This design was run with a modified .lib file in place of the original IHP SG13G2 PDK's. Gate delays, capacitances and power were changed (see the excerpt below), so these are not the results of the original IHP SG13G2. The PDK's .lef, .gds and wire RC files are unchanged.

### src/rtl/enemy_group_ctrl.sv
// enemy_group_ctrl
//   Per-frame sequencer for a group of N_ENEMIES single-enemy instances.
//   - Move generation: each channel gets a one-cycle strobe in index order.
//     Dead channels still take their slot, so the sequence always lasts
//     N_ENEMIES cycles.
//   - Drawing: live channels are enabled one at a time. Each channel is
//     followed by a one-cycle gap so its child can rearm. A watchdog ends
//     any channel that holds draw_en for TIMEOUT cycles without finishing.
//   - The active child's pixel stream is forwarded to one registered VGA
//     port with one cycle of latency.
//
// Ports
//   clock, reset        clock; asynchronous active-high reset
//   init                synchronous clear from the control FSM
//   gen_move, draw      level requests from the control FSM
//   alive               per-enemy alive mask (0 = skip)
//   child_*             flattened per-channel pixel stream and done flags
//   gen_move_en         one-hot move-generation strobe (masked by alive)
//   draw_en             one-hot (or zero) draw enable
//   gen_move_done       move generation finished, held while gen_move=1
//   x_draw, y_draw,
//   colour, VGA_write   registered pixel stream of the active channel
//   draw_done           all live enemies drawn, held while draw=1
//   active_idx          channel being generated or drawn (0 otherwise)
//   timeout_err         sticky watchdog flag, cleared by reset or init
module enemy_group_ctrl #(
    parameter int N_ENEMIES = 3,
    parameter int IDX_W     = 3,
    parameter int X_W       = 9,
    parameter int Y_W       = 8,
    parameter int C_W       = 6,
    parameter int TIMEOUT   = 1023
) (
    input  logic                     clock,
    input  logic                     reset,
    input  logic                     init,
    input  logic                     gen_move,
    input  logic                     draw,
    input  logic [N_ENEMIES-1:0]     alive,
    input  logic [N_ENEMIES*X_W-1:0] child_x_draw,
    input  logic [N_ENEMIES*Y_W-1:0] child_y_draw,
    input  logic [N_ENEMIES*C_W-1:0] child_colour,
    input  logic [N_ENEMIES-1:0]     child_VGA_write,
    input  logic [N_ENEMIES-1:0]     child_draw_done,
    output logic [N_ENEMIES-1:0]     gen_move_en,
    output logic [N_ENEMIES-1:0]     draw_en,
    output logic                     gen_move_done,
    output logic [X_W-1:0]           x_draw,
    output logic [Y_W-1:0]           y_draw,
    output logic [C_W-1:0]           colour,
    output logic                     VGA_write,
    output logic                     draw_done,
    output logic [IDX_W-1:0]         active_idx,
    output logic                     timeout_err
);

    localparam int WD_W = $clog2(TIMEOUT + 1);

    typedef enum logic [2:0] {
        IDLE, GEN, GEN_DONE, D_SEL, D_RUN, D_GAP, D_DONE
    } state_t;

    state_t           state, state_nx;
    logic [IDX_W-1:0] idx, idx_nx;
    logic [WD_W-1:0]  wd, wd_nx;
    logic             terr_nx;
    logic             last_idx;

    logic             sel_found;
    logic [IDX_W-1:0] sel_idx;

    logic [N_ENEMIES-1:0] idx_onehot;
    logic [X_W-1:0]       cur_x;
    logic [Y_W-1:0]       cur_y;
    logic [C_W-1:0]       cur_c;
    logic                 cur_wr;
    logic                 cur_done;

    assign last_idx = (idx == IDX_W'(N_ENEMIES - 1));

    // Lowest alive channel at or above idx. Scanning downward lets the
    // lowest match overwrite the others.
    always_comb begin
        sel_found = 1'b0;
        sel_idx   = '0;
        for (int i = N_ENEMIES - 1; i >= 0; i--) begin
            if (alive[i] && (i >= int'(idx))) begin
                sel_found = 1'b1;
                sel_idx   = IDX_W'(i);
            end
        end
    end

    // Channel mux for the current index.
    always_comb begin
        idx_onehot = '0;
        cur_x      = '0;
        cur_y      = '0;
        cur_c      = '0;
        cur_wr     = 1'b0;
        cur_done   = 1'b0;
        for (int i = 0; i < N_ENEMIES; i++) begin
            if (idx == IDX_W'(i)) begin
                idx_onehot[i] = 1'b1;
                cur_x         = child_x_draw[i*X_W +: X_W];
                cur_y         = child_y_draw[i*Y_W +: Y_W];
                cur_c         = child_colour[i*C_W +: C_W];
                cur_wr        = child_VGA_write[i];
                cur_done      = child_draw_done[i];
            end
        end
    end

    always_comb begin
        state_nx = state;
        idx_nx   = idx;
        wd_nx    = wd;
        terr_nx  = timeout_err;
        case (state)
            IDLE: begin
                if (gen_move) begin
                    state_nx = GEN;
                    idx_nx   = '0;
                end else if (draw) begin
                    state_nx = D_SEL;
                    idx_nx   = '0;
                end
            end
            GEN: begin
                if (last_idx) begin
                    state_nx = GEN_DONE;
                    idx_nx   = '0;
                end else begin
                    idx_nx = idx + 1'b1;
                end
            end
            GEN_DONE: begin
                if (!gen_move) state_nx = IDLE;
            end
            D_SEL: begin
                if (!draw) begin
                    state_nx = IDLE;
                    idx_nx   = '0;
                end else if (sel_found) begin
                    state_nx = D_RUN;
                    idx_nx   = sel_idx;
                    wd_nx    = '0;
                end else begin
                    state_nx = D_DONE;
                    idx_nx   = '0;
                end
            end
            D_RUN: begin
                if (!draw) begin
                    state_nx = IDLE;
                    idx_nx   = '0;
                end else if (cur_done) begin
                    state_nx = D_GAP;
                end else if (wd == WD_W'(TIMEOUT - 1)) begin
                    // This is the TIMEOUT-th cycle of the channel.
                    state_nx = D_GAP;
                    terr_nx  = 1'b1;
                end else begin
                    wd_nx = wd + 1'b1;
                end
            end
            D_GAP: begin
                if (!draw) begin
                    state_nx = IDLE;
                    idx_nx   = '0;
                end else if (last_idx) begin
                    state_nx = D_DONE;
                    idx_nx   = '0;
                end else begin
                    state_nx = D_SEL;
                    idx_nx   = idx + 1'b1;
                end
            end
            D_DONE: begin
                if (!draw) state_nx = IDLE;
            end
            default: state_nx = IDLE;
        endcase
    end

    always_ff @(posedge clock or posedge reset) begin
        if (reset) begin
            state       <= IDLE;
            idx         <= '0;
            wd          <= '0;
            timeout_err <= 1'b0;
            x_draw      <= '0;
            y_draw      <= '0;
            colour      <= '0;
            VGA_write   <= 1'b0;
        end else if (init) begin
            state       <= IDLE;
            idx         <= '0;
            wd          <= '0;
            timeout_err <= 1'b0;
            x_draw      <= '0;
            y_draw      <= '0;
            colour      <= '0;
            VGA_write   <= 1'b0;
        end else begin
            state       <= state_nx;
            idx         <= idx_nx;
            wd          <= wd_nx;
            timeout_err <= terr_nx;
            // A pixel is forwarded only if we stay in D_RUN. Abort, timeout
            // and the child's done cycle all blank the port, which
            // guarantees a write-free cycle between channels. A child that
            // writes in its done cycle has that pixel dropped.
            if (state == D_RUN && state_nx == D_RUN) begin
                x_draw    <= cur_x;
                y_draw    <= cur_y;
                colour    <= cur_c;
                VGA_write <= cur_wr;
            end else begin
                x_draw    <= '0;
                y_draw    <= '0;
                colour    <= '0;
                VGA_write <= 1'b0;
            end
        end
    end

    assign gen_move_en   = (state == GEN)   ? (idx_onehot & alive) : '0;
    assign draw_en       = (state == D_RUN) ? idx_onehot : '0;
    assign gen_move_done = (state == GEN_DONE);
    assign draw_done     = (state == D_DONE);
    assign active_idx    = (state == GEN || state == D_RUN) ? idx : '0;

endmodule

### config.mk
export PLATFORM = ihp-sg13g2
export DESIGN_NAME = enemy_group_ctrl
export DESIGN_NICKNAME = d
export VERILOG_FILES = /design/src/rtl/enemy_group_ctrl.sv
export SDC_FILE = /design/constraint.sdc
export NUM_CORES = 1
export LEC_CHECK = 0
export BUFFER_PORTS_ARGS = -buffer_cell sg13g2_buf_2
export CELL_PAD_IN_SITES_DETAIL_PLACEMENT = 1
export CELL_PAD_IN_SITES_GLOBAL_PLACEMENT = 2
export CORE_MARGIN = 20
export CORE_UTILIZATION = 30
export CTS_BUF_LIST = sg13g2_buf_2 sg13g2_buf_4 sg13g2_buf_8
export DETAILED_ROUTE_END_ITERATION = 8
export LIB_FILES = /design/modified/sg13g2_stdcell_typ_1p20V_25C.lib
export MAX_ROUTING_LAYER = Metal4
export PLACE_DENSITY_LB_ADDON = 0.12
export REMOVE_ABC_BUFFERS = 1
export SLEW_MARGIN = 20
export SYNTH_ARGS = -nofsm -noshare
export SYNTH_HDL_FRONTEND = slang
export SYNTH_SLANG_ARGS = --single-unit
export TNS_END_PERCENT = 5
### constraint.sdc
create_clock -name clock -period 2.09 [get_ports clock]
set_input_delay 0.627 -clock clock [delete_from_list [all_inputs] [get_ports clock]]
set_output_delay 0.627 -clock clock [all_outputs]
set_load 0.1 [all_outputs]
### ihp-sg13g2_excerpts/config.mk
# Excerpt of ihp-sg13g2/config.mk
# The design's config.mk overrides what is set with ?=.
export DONT_USE_CELLS += \
sg13g2_lgcp_1 \
sg13g2_sighold \
sg13g2_slgcp_1 \
sg13g2_dfrbp_2
export MIN_ROUTING_LAYER    ?= Metal2
export MAX_ROUTING_LAYER    ?= Metal5
### ihp-sg13g2_excerpts/tech.lef
# Excerpt of ihp-sg13g2/lef/sg13g2_tech.lef
LAYER Metal1
  TYPE ROUTING ;
  DIRECTION HORIZONTAL ;
  PITCH 0.42 ;
  WIDTH 0.16 ;
END Metal1
LAYER Metal2
  TYPE ROUTING ;
  DIRECTION VERTICAL ;
  PITCH 0.48 ;
  WIDTH 0.20 ;
END Metal2
LAYER Metal3
  TYPE ROUTING ;
  DIRECTION HORIZONTAL ;
  PITCH 0.42 ;
  WIDTH 0.20 ;
END Metal3
LAYER Metal4
  TYPE ROUTING ;
  DIRECTION VERTICAL ;
  PITCH 0.48 ;
  WIDTH 0.20 ;
END Metal4
LAYER Metal5
  TYPE ROUTING ;
  DIRECTION HORIZONTAL ;
  PITCH 0.42 ;
  WIDTH 0.20 ;
END Metal5
# Excerpt of ihp-sg13g2/lef/sg13g2_stdcell.lef
SITE CoreSite
  CLASS CORE ;
  SIZE 0.48 BY 3.78 ;
END CoreSite
### ihp-sg13g2_excerpts/setRC.tcl
# Excerpt of ihp-sg13g2/setRC.tcl
# kohm/um and pF/um, for estimates until the routed wires are extracted.
set_layer_rc -layer Metal2 -resistance 2.53519E-03 -capacitance 1.69121E-04
set_layer_rc -layer Metal3 -resistance 1.54329E-03 -capacitance 1.82832E-04
set_layer_rc -layer Metal4 -resistance 6.31424E-04 -capacitance 1.66454E-04
set_layer_rc -layer Metal5 -resistance 6.84051E-04 -capacitance 8.57431E-05
set_wire_rc -signal -resistance 2.07259E-03 -capacitance 1.73072E-04
set_wire_rc -clock -resistance 2.48603E-03 -capacitance 1.44812E-04
### ihp-sg13g2_excerpts/modified/cells.lib
/* modified .lib: these are not the original PDK's values */
/* An excerpt, not the whole library; the values are the modified ones that the flow read. Cells:
   for some kinds of gate, the type with the most total area after synthesis. It also covers part of
   the worst setup path after synthesis. Some of that path's arcs have their delay table, with only
   the index points near the path's slews and loads. Further tables are examples, with their first
   few index points only. Other cells, attributes and tables are omitted. */
/* /design/modified/sg13g2_stdcell_typ_1p20V_25C.lib (modified) */
library (sg13g2_stdcell_typ_1p20V_25C) {
  delay_model : table_lookup;
  capacitive_load_unit (1,pf);
  leakage_power_unit : "1pW";
  time_unit : "1ns";
  voltage_unit : "1V";
  nom_voltage : 1.2;
  power_lut_template (POWER_7x7ds1) {
    variable_1 : input_transition_time;
    variable_2 : total_output_net_capacitance;
  }
  lu_table_template (TIMING_DELAY_7x7ds1) {
    variable_1 : input_net_transition;
    variable_2 : total_output_net_capacitance;
  }
  power_lut_template (passive_POWER_7x1ds1) {
    variable_1 : input_transition_time;
  }
  cell (sg13g2_a22oi_1) {
    area : 10.8486;
    cell_leakage_power : 102.76;
    pin (Y) {
      direction : "output";
      function : "!((A1*A2)+(B1*B2))";
      timing () {
        related_pin : "A1";
        timing_sense : negative_unate;
        timing_type : combinational;
        cell_rise (TIMING_DELAY_7x7ds1) {
          index_1 ("0.0186, 0.0966, 0.174");
          index_2 ("0.001, 0.0234, 0.039");
          values ( \
            "0.0589421, 0.202249, 0.300558", \
            "0.0894105, 0.238553, 0.337268", \
            "0.107529, 0.268771, 0.368369" \
          );
        }
      }
      internal_power () {
        related_pin : "B2";
        rise_power (POWER_7x7ds1) {
          index_1 ("0.0186, 0.0966");
          index_2 ("0.001, 0.0234, 0.039");
          values ( \
            "0.0027888, 0.00305214, 0.00303943", \
            "0.00250341, 0.00280845, 0.00287356" \
          );
        }
      }
    }
    pin (A1) {
      direction : "input";
      capacitance : 0.00285532;
    }
    pin (A2) {
      direction : "input";
      capacitance : 0.00284803;
    }
    pin (B1) {
      direction : "input";
      capacitance : 0.00279484;
    }
    pin (B2) {
      direction : "input";
      capacitance : 0.00277416;
    }
  }
  cell (sg13g2_and2_1) {
    area : 9.072;
    cell_leakage_power : 196.782;
    pin (X) {
      direction : "output";
      function : "(A*B)";
      timing () {
        related_pin : "A";
        timing_sense : positive_unate;
        timing_type : combinational;
        cell_rise (TIMING_DELAY_7x7ds1) {
          index_1 ("0.0186, 0.0966");
          index_2 ("0.001, 0.0234, 0.039");
          values ( \
            "0.0563529, 0.11482, 0.151967", \
            "0.0837141, 0.143008, 0.180091" \
          );
        }
      }
    }
    pin (A) {
      direction : "input";
      capacitance : 0.00269511;
    }
    pin (B) {
      direction : "input";
      capacitance : 0.00268829;
    }
  }
  cell (sg13g2_buf_1) {
    area : 7.2576;
    cell_leakage_power : 81.6346;
    pin (X) {
      direction : "output";
      function : "A";
      timing () {
        related_pin : "A";
        timing_sense : positive_unate;
        timing_type : combinational;
        cell_rise (TIMING_DELAY_7x7ds1) {
          index_1 ("0.0186, 0.0966");
          index_2 ("0.0234, 0.039, 0.0648");
          values ( \
            "0.172973, 0.238337, 0.346228", \
            "0.223842, 0.289312, 0.397035" \
          );
        }
      }
    }
    pin (A) {
      direction : "input";
      capacitance : 0.00201442;
    }
  }
  cell (sg13g2_buf_8) {
    area : 23.5872;
    pin (X) {
      direction : "output";
      function : "A";
      timing () {
        related_pin : "A";
        timing_sense : positive_unate;
        timing_type : combinational;
        cell_rise (TIMING_DELAY_7x7ds1) {
          index_1 ("0.0186, 0.0966");
          index_2 ("0.001, 0.1872");
          values ( \
            "0.0838056, 0.193066", \
            "0.140518, 0.251543" \
          );
        }
      }
    }
    pin (A) {
      direction : "input";
      capacitance : 0.00762354;
    }
  }
  cell (sg13g2_dfrbpq_1) {
    area : 48.9888;
    cell_leakage_power : 433.939;
    pin (Q) {
      direction : "output";
      function : "IQ";
      timing () {
        related_pin : "CLK";
        timing_sense : non_unate;
        timing_type : rising_edge;
        cell_rise (TIMING_DELAY_7x7ds1) {
          index_1 ("0.0186, 0.0966");
          index_2 ("0.001, 0.0234");
          values ( \
            "0.221963, 0.31461", \
            "0.275314, 0.368777" \
          );
        }
      }
    }
    pin (CLK) {
      direction : "input";
      capacitance : 0.00271429;
      internal_power () {
        rise_power (passive_POWER_7x1ds1) {
          index_1 ("0.0186, 0.0966, 0.174");
          values ( \
            "0.0159074, 0.0153511, 0.0153891" \
          );
        }
      }
    }
    pin (D) {
      direction : "input";
      capacitance : 0.00139123;
    }
    pin (RESET_B) {
      direction : "input";
      capacitance : 0.00498493;
    }
    ff (IQ,IQN) {
      clear : "RESET_B'";
      clocked_on : "CLK";
      next_state : "D";
    }
  }
  cell (sg13g2_inv_1) {
    area : 5.4432;
    cell_leakage_power : 63.6332;
    pin (Y) {
      direction : "output";
      function : "!(A)";
      timing () {
        related_pin : "A";
        timing_sense : negative_unate;
        timing_type : combinational;
        cell_fall (TIMING_DELAY_7x7ds1) {
          index_1 ("0.174, 0.3294, 0.6408");
          index_2 ("0.001, 0.0234, 0.039");
          values ( \
            "0.0499027, 0.150376, 0.19421", \
            "0.0633284, 0.200812, 0.257358", \
            "0.0817406, 0.275311, 0.351929" \
          );
        }
      }
    }
    pin (A) {
      direction : "input";
      capacitance : 0.00260938;
    }
  }
  cell (sg13g2_mux2_1) {
    area : 18.144;
    cell_leakage_power : 298.07;
    pin (X) {
      direction : "output";
      function : "(!S*A0)+(S*A1)";
      timing () {
        related_pin : "A0";
        timing_sense : positive_unate;
        timing_type : combinational;
        cell_rise (TIMING_DELAY_7x7ds1) {
          index_1 ("0.0186, 0.0966, 0.174");
          index_2 ("0.001, 0.0234");
          values ( \
            "0.0738744, 0.139909", \
            "0.107082, 0.173428", \
            "0.12968, 0.196861" \
          );
        }
      }
      internal_power () {
        related_pin : "S";
        rise_power (POWER_7x7ds1) {
          index_1 ("0.0186, 0.0966, 0.174");
          index_2 ("0.001, 0.0234");
          values ( \
            "0.0123444, 0.012862", \
            "0.0122202, 0.0127116", \
            "0.0121778, 0.0125728" \
          );
        }
      }
    }
    pin (A0) {
      direction : "input";
      capacitance : 0.00294738;
    }
    pin (A1) {
      direction : "input";
      capacitance : 0.00305769;
    }
    pin (S) {
      direction : "input";
      capacitance : 0.00535333;
    }
  }
  cell (sg13g2_nand3_1) {
    area : 9.072;
    cell_leakage_power : 119.443;
    pin (Y) {
      direction : "output";
      function : "!(A*B*C)";
      timing () {
        related_pin : "A";
        timing_sense : negative_unate;
        timing_type : combinational;
        cell_rise (TIMING_DELAY_7x7ds1) {
          index_1 ("0.0186, 0.0966, 0.174");
          index_2 ("0.001, 0.0234");
          values ( \
            "0.0325356, 0.113522", \
            "0.0626036, 0.168107", \
            "0.077524, 0.211484" \
          );
        }
      }
    }
    pin (A) {
      direction : "input";
      capacitance : 0.00198704;
    }
    pin (B) {
      direction : "input";
      capacitance : 0.00207655;
    }
    pin (C) {
      direction : "input";
      capacitance : 0.00205563;
    }
  }
  cell (sg13g2_nor2_1) {
    area : 7.2576;
    cell_leakage_power : 114.434;
    pin (Y) {
      direction : "output";
      function : "!(A+B)";
    }
    pin (A) {
      direction : "input";
      capacitance : 0.00307109;
    }
    pin (B) {
      direction : "input";
      capacitance : 0.00294825;
    }
  }
  cell (sg13g2_nor4_1) {
    area : 10.8864;
    pin (Y) {
      direction : "output";
      function : "!(A+B+C+D)";
      timing () {
        related_pin : "B";
        timing_sense : negative_unate;
        timing_type : combinational;
        cell_rise (TIMING_DELAY_7x7ds1) {
          index_1 ("0.0966, 0.174");
          index_2 ("0.0648, 0.108, 0.18");
          values ( \
            "0.739728, 1.16085, 1.86257", \
            "0.757762, 1.17877, 1.88022" \
          );
        }
      }
    }
    pin (A) {
      direction : "input";
      capacitance : 0.00301662;
    }
    pin (B) {
      direction : "input";
      capacitance : 0.00303303;
    }
    pin (C) {
      direction : "input";
      capacitance : 0.00300205;
    }
    pin (D) {
      direction : "input";
      capacitance : 0.00286092;
    }
  }
  cell (sg13g2_o21ai_1) {
    area : 9.072;
    cell_leakage_power : 155.767;
    pin (Y) {
      direction : "output";
      function : "!((A1+A2)*B1)";
      timing () {
        related_pin : "A1";
        timing_sense : negative_unate;
        timing_type : combinational;
        cell_rise (TIMING_DELAY_7x7ds1) {
          index_1 ("0.0186, 0.0966");
          index_2 ("0.001, 0.0234");
          values ( \
            "0.0528048, 0.176665", \
            "0.0753252, 0.202265" \
          );
        }
      }
    }
    pin (A1) {
      direction : "input";
      capacitance : 0.00313554;
    }
    pin (A2) {
      direction : "input";
      capacitance : 0.00310676;
    }
    pin (B1) {
      direction : "input";
      capacitance : 0.00298496;
    }
  }
  cell (sg13g2_or2_1) {
    area : 9.072;
    cell_leakage_power : 91.916;
    pin (X) {
      direction : "output";
      function : "(A+B)";
      timing () {
        related_pin : "A";
        timing_sense : positive_unate;
        timing_type : combinational;
        cell_rise (TIMING_DELAY_7x7ds1) {
          index_1 ("0.0186, 0.0966");
          index_2 ("0.001, 0.0234, 0.039");
          values ( \
            "0.0704584, 0.152926, 0.207217", \
            "0.116913, 0.200035, 0.254393" \
          );
        }
      }
    }
    pin (A) {
      direction : "input";
      capacitance : 0.00202437;
    }
    pin (B) {
      direction : "input";
      capacitance : 0.00188364;
    }
  }
}
Results with the modified .lib:
-- Cells and area after synthesis, for the excerpt's cell types
- instances and area (cell type ; count ; total area (µm²)):
    dfrbpq_1 ; 41 ; 2008.5
    mux2_1 ; 27 ; 489.9
    a22oi_1 ; 29 ; 314.6
    nor2_1 ; 38 ; 275.8
    nand3_1 ; 13 ; 117.9
    o21ai_1 ; 13 ; 117.9
    buf_1 ; 13 ; 94.3
    and2_1 ; 8 ; 72.6
    inv_1 ; 13 ; 70.8
    nor4_1 ; 6 ; 65.3
    or2_1 ; 4 ; 36.3
    buf_8 ; 1 ; 23.6
    other types (14) ; 78 ; 756.6
    total ; 284 ; 4444.2

-- Worst setup path after synthesis, arc by arc
Ideal clock, no wire load.
- path type: register to output
- launch clock arrival: 0.0000 ns
- arc by arc (cell type ; arc ; transitions ; slew at the input (ns) ; fanout ; output load (pF) ; cell delay (ns)):
    dfrbpq_1 ; CLK->Q ; rise->rise ; 0.0000 ; 1 ; 0.0078 ; 0.2371
    buf_8 ; A->X ; rise->rise ; 0.0612 ; 7 ; 0.0206 ; 0.1264
    buf_1 ; A->X ; rise->rise ; 0.0386 ; 10 ; 0.0456 ; 0.2792
    inv_1 ; A->Y ; rise->fall ; 0.2901 ; 7 ; 0.0180 ; 0.1572
    nor4_1 ; B->Y ; fall->rise ; 0.1137 ; 1 ; 0.1000 ; 1.0868
- arrival: 1.8866 ns
- required time: 1.4630 ns
- slack: -0.4236 ns

Results with the modified .lib:
==> flow_metrics.env <==
export IMPL_antenna_found_initial=0
export IMPL_cts_buffers=9
export IMPL_grt_max_degree=9
export IMPL_reg2reg_slack_ps=330
export IMPL_firstDrtPassIters=4
export IMPL_worstReg2RegEnd="wd[0]$_DFFE_PP0P_"
export IMPL_slew_headroom_pct=82.90
export IMPL_slowest_delay_ps=310
export IMPL_power_density_mw_per_mm2=360.5
export IMPL_wl_mm=13.04
export IMPL_finClkSkew_ps=4.078
export IMPL_grtUsageTotal_pct=9.401
export IMPL_place_inst=429
export IMPL_ys_flop_type="dfrbpq_1"
export IMPL_design_die_area_mm2=0.02616
export IMPL_worstSkewPairLatency_ps=360
export IMPL_hold_buffers=0
export IMPL_finalSetupViolations=0
export IMPL_drive_gt1_share_pct=33.48
export IMPL_syn_area_per_cell_um2=15.65
export IMPL_dpl_hpwl_mm=10.86
export IMPL_grt_pass1_vias=2820
export IMPL_pin_count=119
export IMPL_globalRouteOverflowTotal=0
export IMPL_cp_num_cells=6
export IMPL_fp_coreArea_mm2=0.01423
export IMPL_clk_path_buf_depth=2
export IMPL_drt_iter0_drc=101
export IMPL_synth_top_area_share_pct=45.19
export IMPL_period_needed_ps=2086
export IMPL_yosys_area_share_simple_pct=21.88
export IMPL_status="complete, no violations"
export IMPL_p_leak_nw=649.0
export IMPL_fmax_ghz=0.4795
export IMPL_rsz0062_at_grt="true"
export IMPL_final_cells=451
export IMPL_die_x_um=161.7
export IMPL_required_ps=1460
export IMPL_min_period_over_period_pct=99.79
export IMPL_synth_area_leaders="dfrbpq_1 (45%), mux2_1 (11%), a22oi_1 (7.1%)"
export IMPL_ir_drop_mv=4.814
export IMPL_root_buffer="buf_4"
export IMPL_n_antenna_cell=0
export IMPL_syn_inst=284
export IMPL_path_cells="nand2b_1 > nand2b_1 > buf_8 > nor4_2 > and2_2 > buf_16"
export IMPL_critPathTopFamily="simple AND/OR/NAND/NOR gates"
export IMPL_synth_largest_area_cell="dfrbpq_1"
export IMPL_synth_distinct_cells=26
export IMPL_worstMarginPinSlew_ps=428.8
export IMPL_drv_cap=0
export IMPL_wl_metal2_mm=7.820
export IMPL_cp_arrival_ps=1460
export IMPL_critPathCaptureType="output port"
export IMPL_grt_pass1_wl_mm=19.70
export IMPL_synth_seq_cells=41
export IMPL_holdCritStartpoint="timeout_err$_DFFE_PP0P_"
export IMPL_finalMaxSlewViolations=0
export IMPL_synthMuxAreaShare_pct=11.02
export IMPL_netlist_area_mm2=0.004445
export IMPL_post_drt_via_cell_ratio=5.641
export IMPL_start_kind="flip-flop"
export IMPL_holdPathStages=2
export IMPL_cts_max_level=3
export IMPL_synth_seq_area_share_pct=45.19
export IMPL_final_nets=529
export IMPL_min_path_type="reg2reg"
export IMPL_dr_wl_metal4_um=97
export IMPL_worstPathMaxFanout=6
export IMPL_synth_compound_area_share_pct=16.67
export IMPL_hold_end="timeout_err$_DFFE_PP0P_"
export IMPL_start_util_pct=31.24
export IMPL_slowest_stage="dfrbpq_2"
export IMPL_power_mw=2.296
export IMPL_drcViolationCount=0
export IMPL_die_y_um=161.7
export IMPL_gp_congestion=0.6845
export IMPL_cts_tree="built"
export IMPL_port_buffers=118
export IMPL_synth_comb_area_leader="simple AND/OR/NAND/NOR gates"
export IMPL_critPathKind="reg2out"
export IMPL_taps=0
export IMPL_area_growth_pct=43.27
export IMPL_clk_pin_slew_worst_paths_ps=70
export IMPL_wl_metal3_mm=5.123
export IMPL_rr_worst_depth=5
export IMPL_avgRoutedWirePerCell_um=28.92
export IMPL_ys_warn_count=1
export IMPL_ant_nets=0
export IMPL_finalHoldViolCount=0
export IMPL_r2r_start="idx[0]$_DFFE_PP0P_"
export IMPL_num_rows=31
export IMPL_via_count=2544
export IMPL_cpMostUsedCell="nand2b_1"
export IMPL_synth_xor_xnor_area_share_pct=0
export IMPL_drv_fanout=0
export IMPL_numClockSinks=41
export IMPL_cp_num_buf_inv=2
-- layout by cell type (no fill, tap or decap) --
cell and n:
dfrbpq_1 37, buf_2 109, nand3_1 13, or2_1 4
inv_1 20, nor2_1 38, buf_4 11, inv_2 1
nor4_1 3, and3_1 1, nand2_1 10, a221oi_1 7
buf_1 45, and2_2 1, dfrbpq_2 4, a22oi_1 29
and2_1 7, nor3_1 6, nand2_2 4, buf_16 8
or4_1 1, a21o_1 2, nor4_2 3, a21oi_2 3
a21oi_1 17, mux2_1 27, buf_8 5, o21ai_1 13
nand2b_1 7, nor3_2 2, nand4_1 1, and4_1 3
nor2b_1 9
-- through the flow --
stage | utilization (%) | worst slack [ps] | hold WS [ps] | cell area [um^2] | TNS (ps)
after floorplan | - | -752.9 | 370.8 | 4291 | -2856
after global placement | 42.28 | 78.78 | 360.2 | 6017 | 0
after detailed placement | 42.28 | 35.69 | 366.0 | 6017 | 0
after CTS | 44.09 | -38.97 | 394.8 | 6274 | -101.5
after global routing | 44.75 | -102.6 | 448.7 | 6369 | -548.9
final | 44.75 | 4.413 | 393.2 | 6369 | 0
-- where the power goes --
group          switching (mW)  internal, mW
clock network           0.181         0.220
registers             0.00832          1.53
logic                   0.151         0.205
total                   0.341          1.95
-- cell families after synthesis --
kind of cell | after synthesis
AO/OA/AOI/OAI | 71
buffers and inverters | 32
flip-flops | 41
multiplexers | 27
AND/OR/NAND/NOR | 113
-- layout make-up --
class	instances	area, um^2
Fill cell	1008	7862
Multi-Input combinational cell	211	2281
Sequential cell	41	2016
Timing Repair Buffer	169	1825
Clock buffer	9	130.6
Inverter	14	78.02
Clock inverter	7	38.10
-- cell usage after synthesis (2+ instances only) --
master	n
nor2b_1	9
inv_1	13
a21o_1	2
buf_1	13
nand2_1	13
dfrbpq_1	41
and4_1	3
a21oi_1	20
nor3_1	8
nor2_1	38
nor4_1	6
nand2b_1	7
and2_1	8
mux2_1	27
nand3_1	13
a22oi_1	29
or2_1	4
buf_2	4
a221oi_1	7
o21ai_1	13
-- flip-flops by register name (all words and copies together) (netlist names) --
| name | cells |
|---|---|
| idx | 3 |
| y_draw | 8 |
| timeout_err | 1 |
| VGA_write | 1 |
| wd | 10 |
| x_draw | 9 |
| state | 3 |
| colour | 6 |
-- per-layer routing --
metal   global-route usage (%)  vias up  part of all wire [%]
Metal1                       -     1379                     -
Metal2                   18.43     1151                    60
Metal3                   9.686       14                    39
Metal4                       0        0                  0.74
Metal5                       -        -                     0
-- worst max-delay path by stage --
stage | to | from | slack [ps]
6_report | gen_move_en[1] | state[1]$_DFF_PP0_ | 4
3_3_place_gp | wd[0]$_DFFE_PP0P_ | child_draw_done[1] | 80
4_1_cts | draw_en[0] | idx[1]$_DFFE_PP0P_ | -40
2_1_floorplan | draw_en[1] | idx[0]$_DFFE_PP0P_ | -750
5_1_grt | gen_move_en[1] | state[1]$_DFF_PP0_ | -100
3_5_place_dp | wd[0]$_DFFE_PP0P_ | child_draw_done[1] | 40
-- worst register-to-register path: stages (launching register included) --
cell      delay [ps]
dfrbpq_2         370
mux2_1           200
a221oi_1         390
nand2_2          190
o21ai_1          260
mux2_1           210
-- what timing repair did --
action | CTS | global route
gates resized for setup | 14 | 8
setup endpoints to repair | 9 | 10
setup buffers | 1 | 5
pin swaps | 1 | 1
No activity file was read; power rests on OpenSTA's default activity.
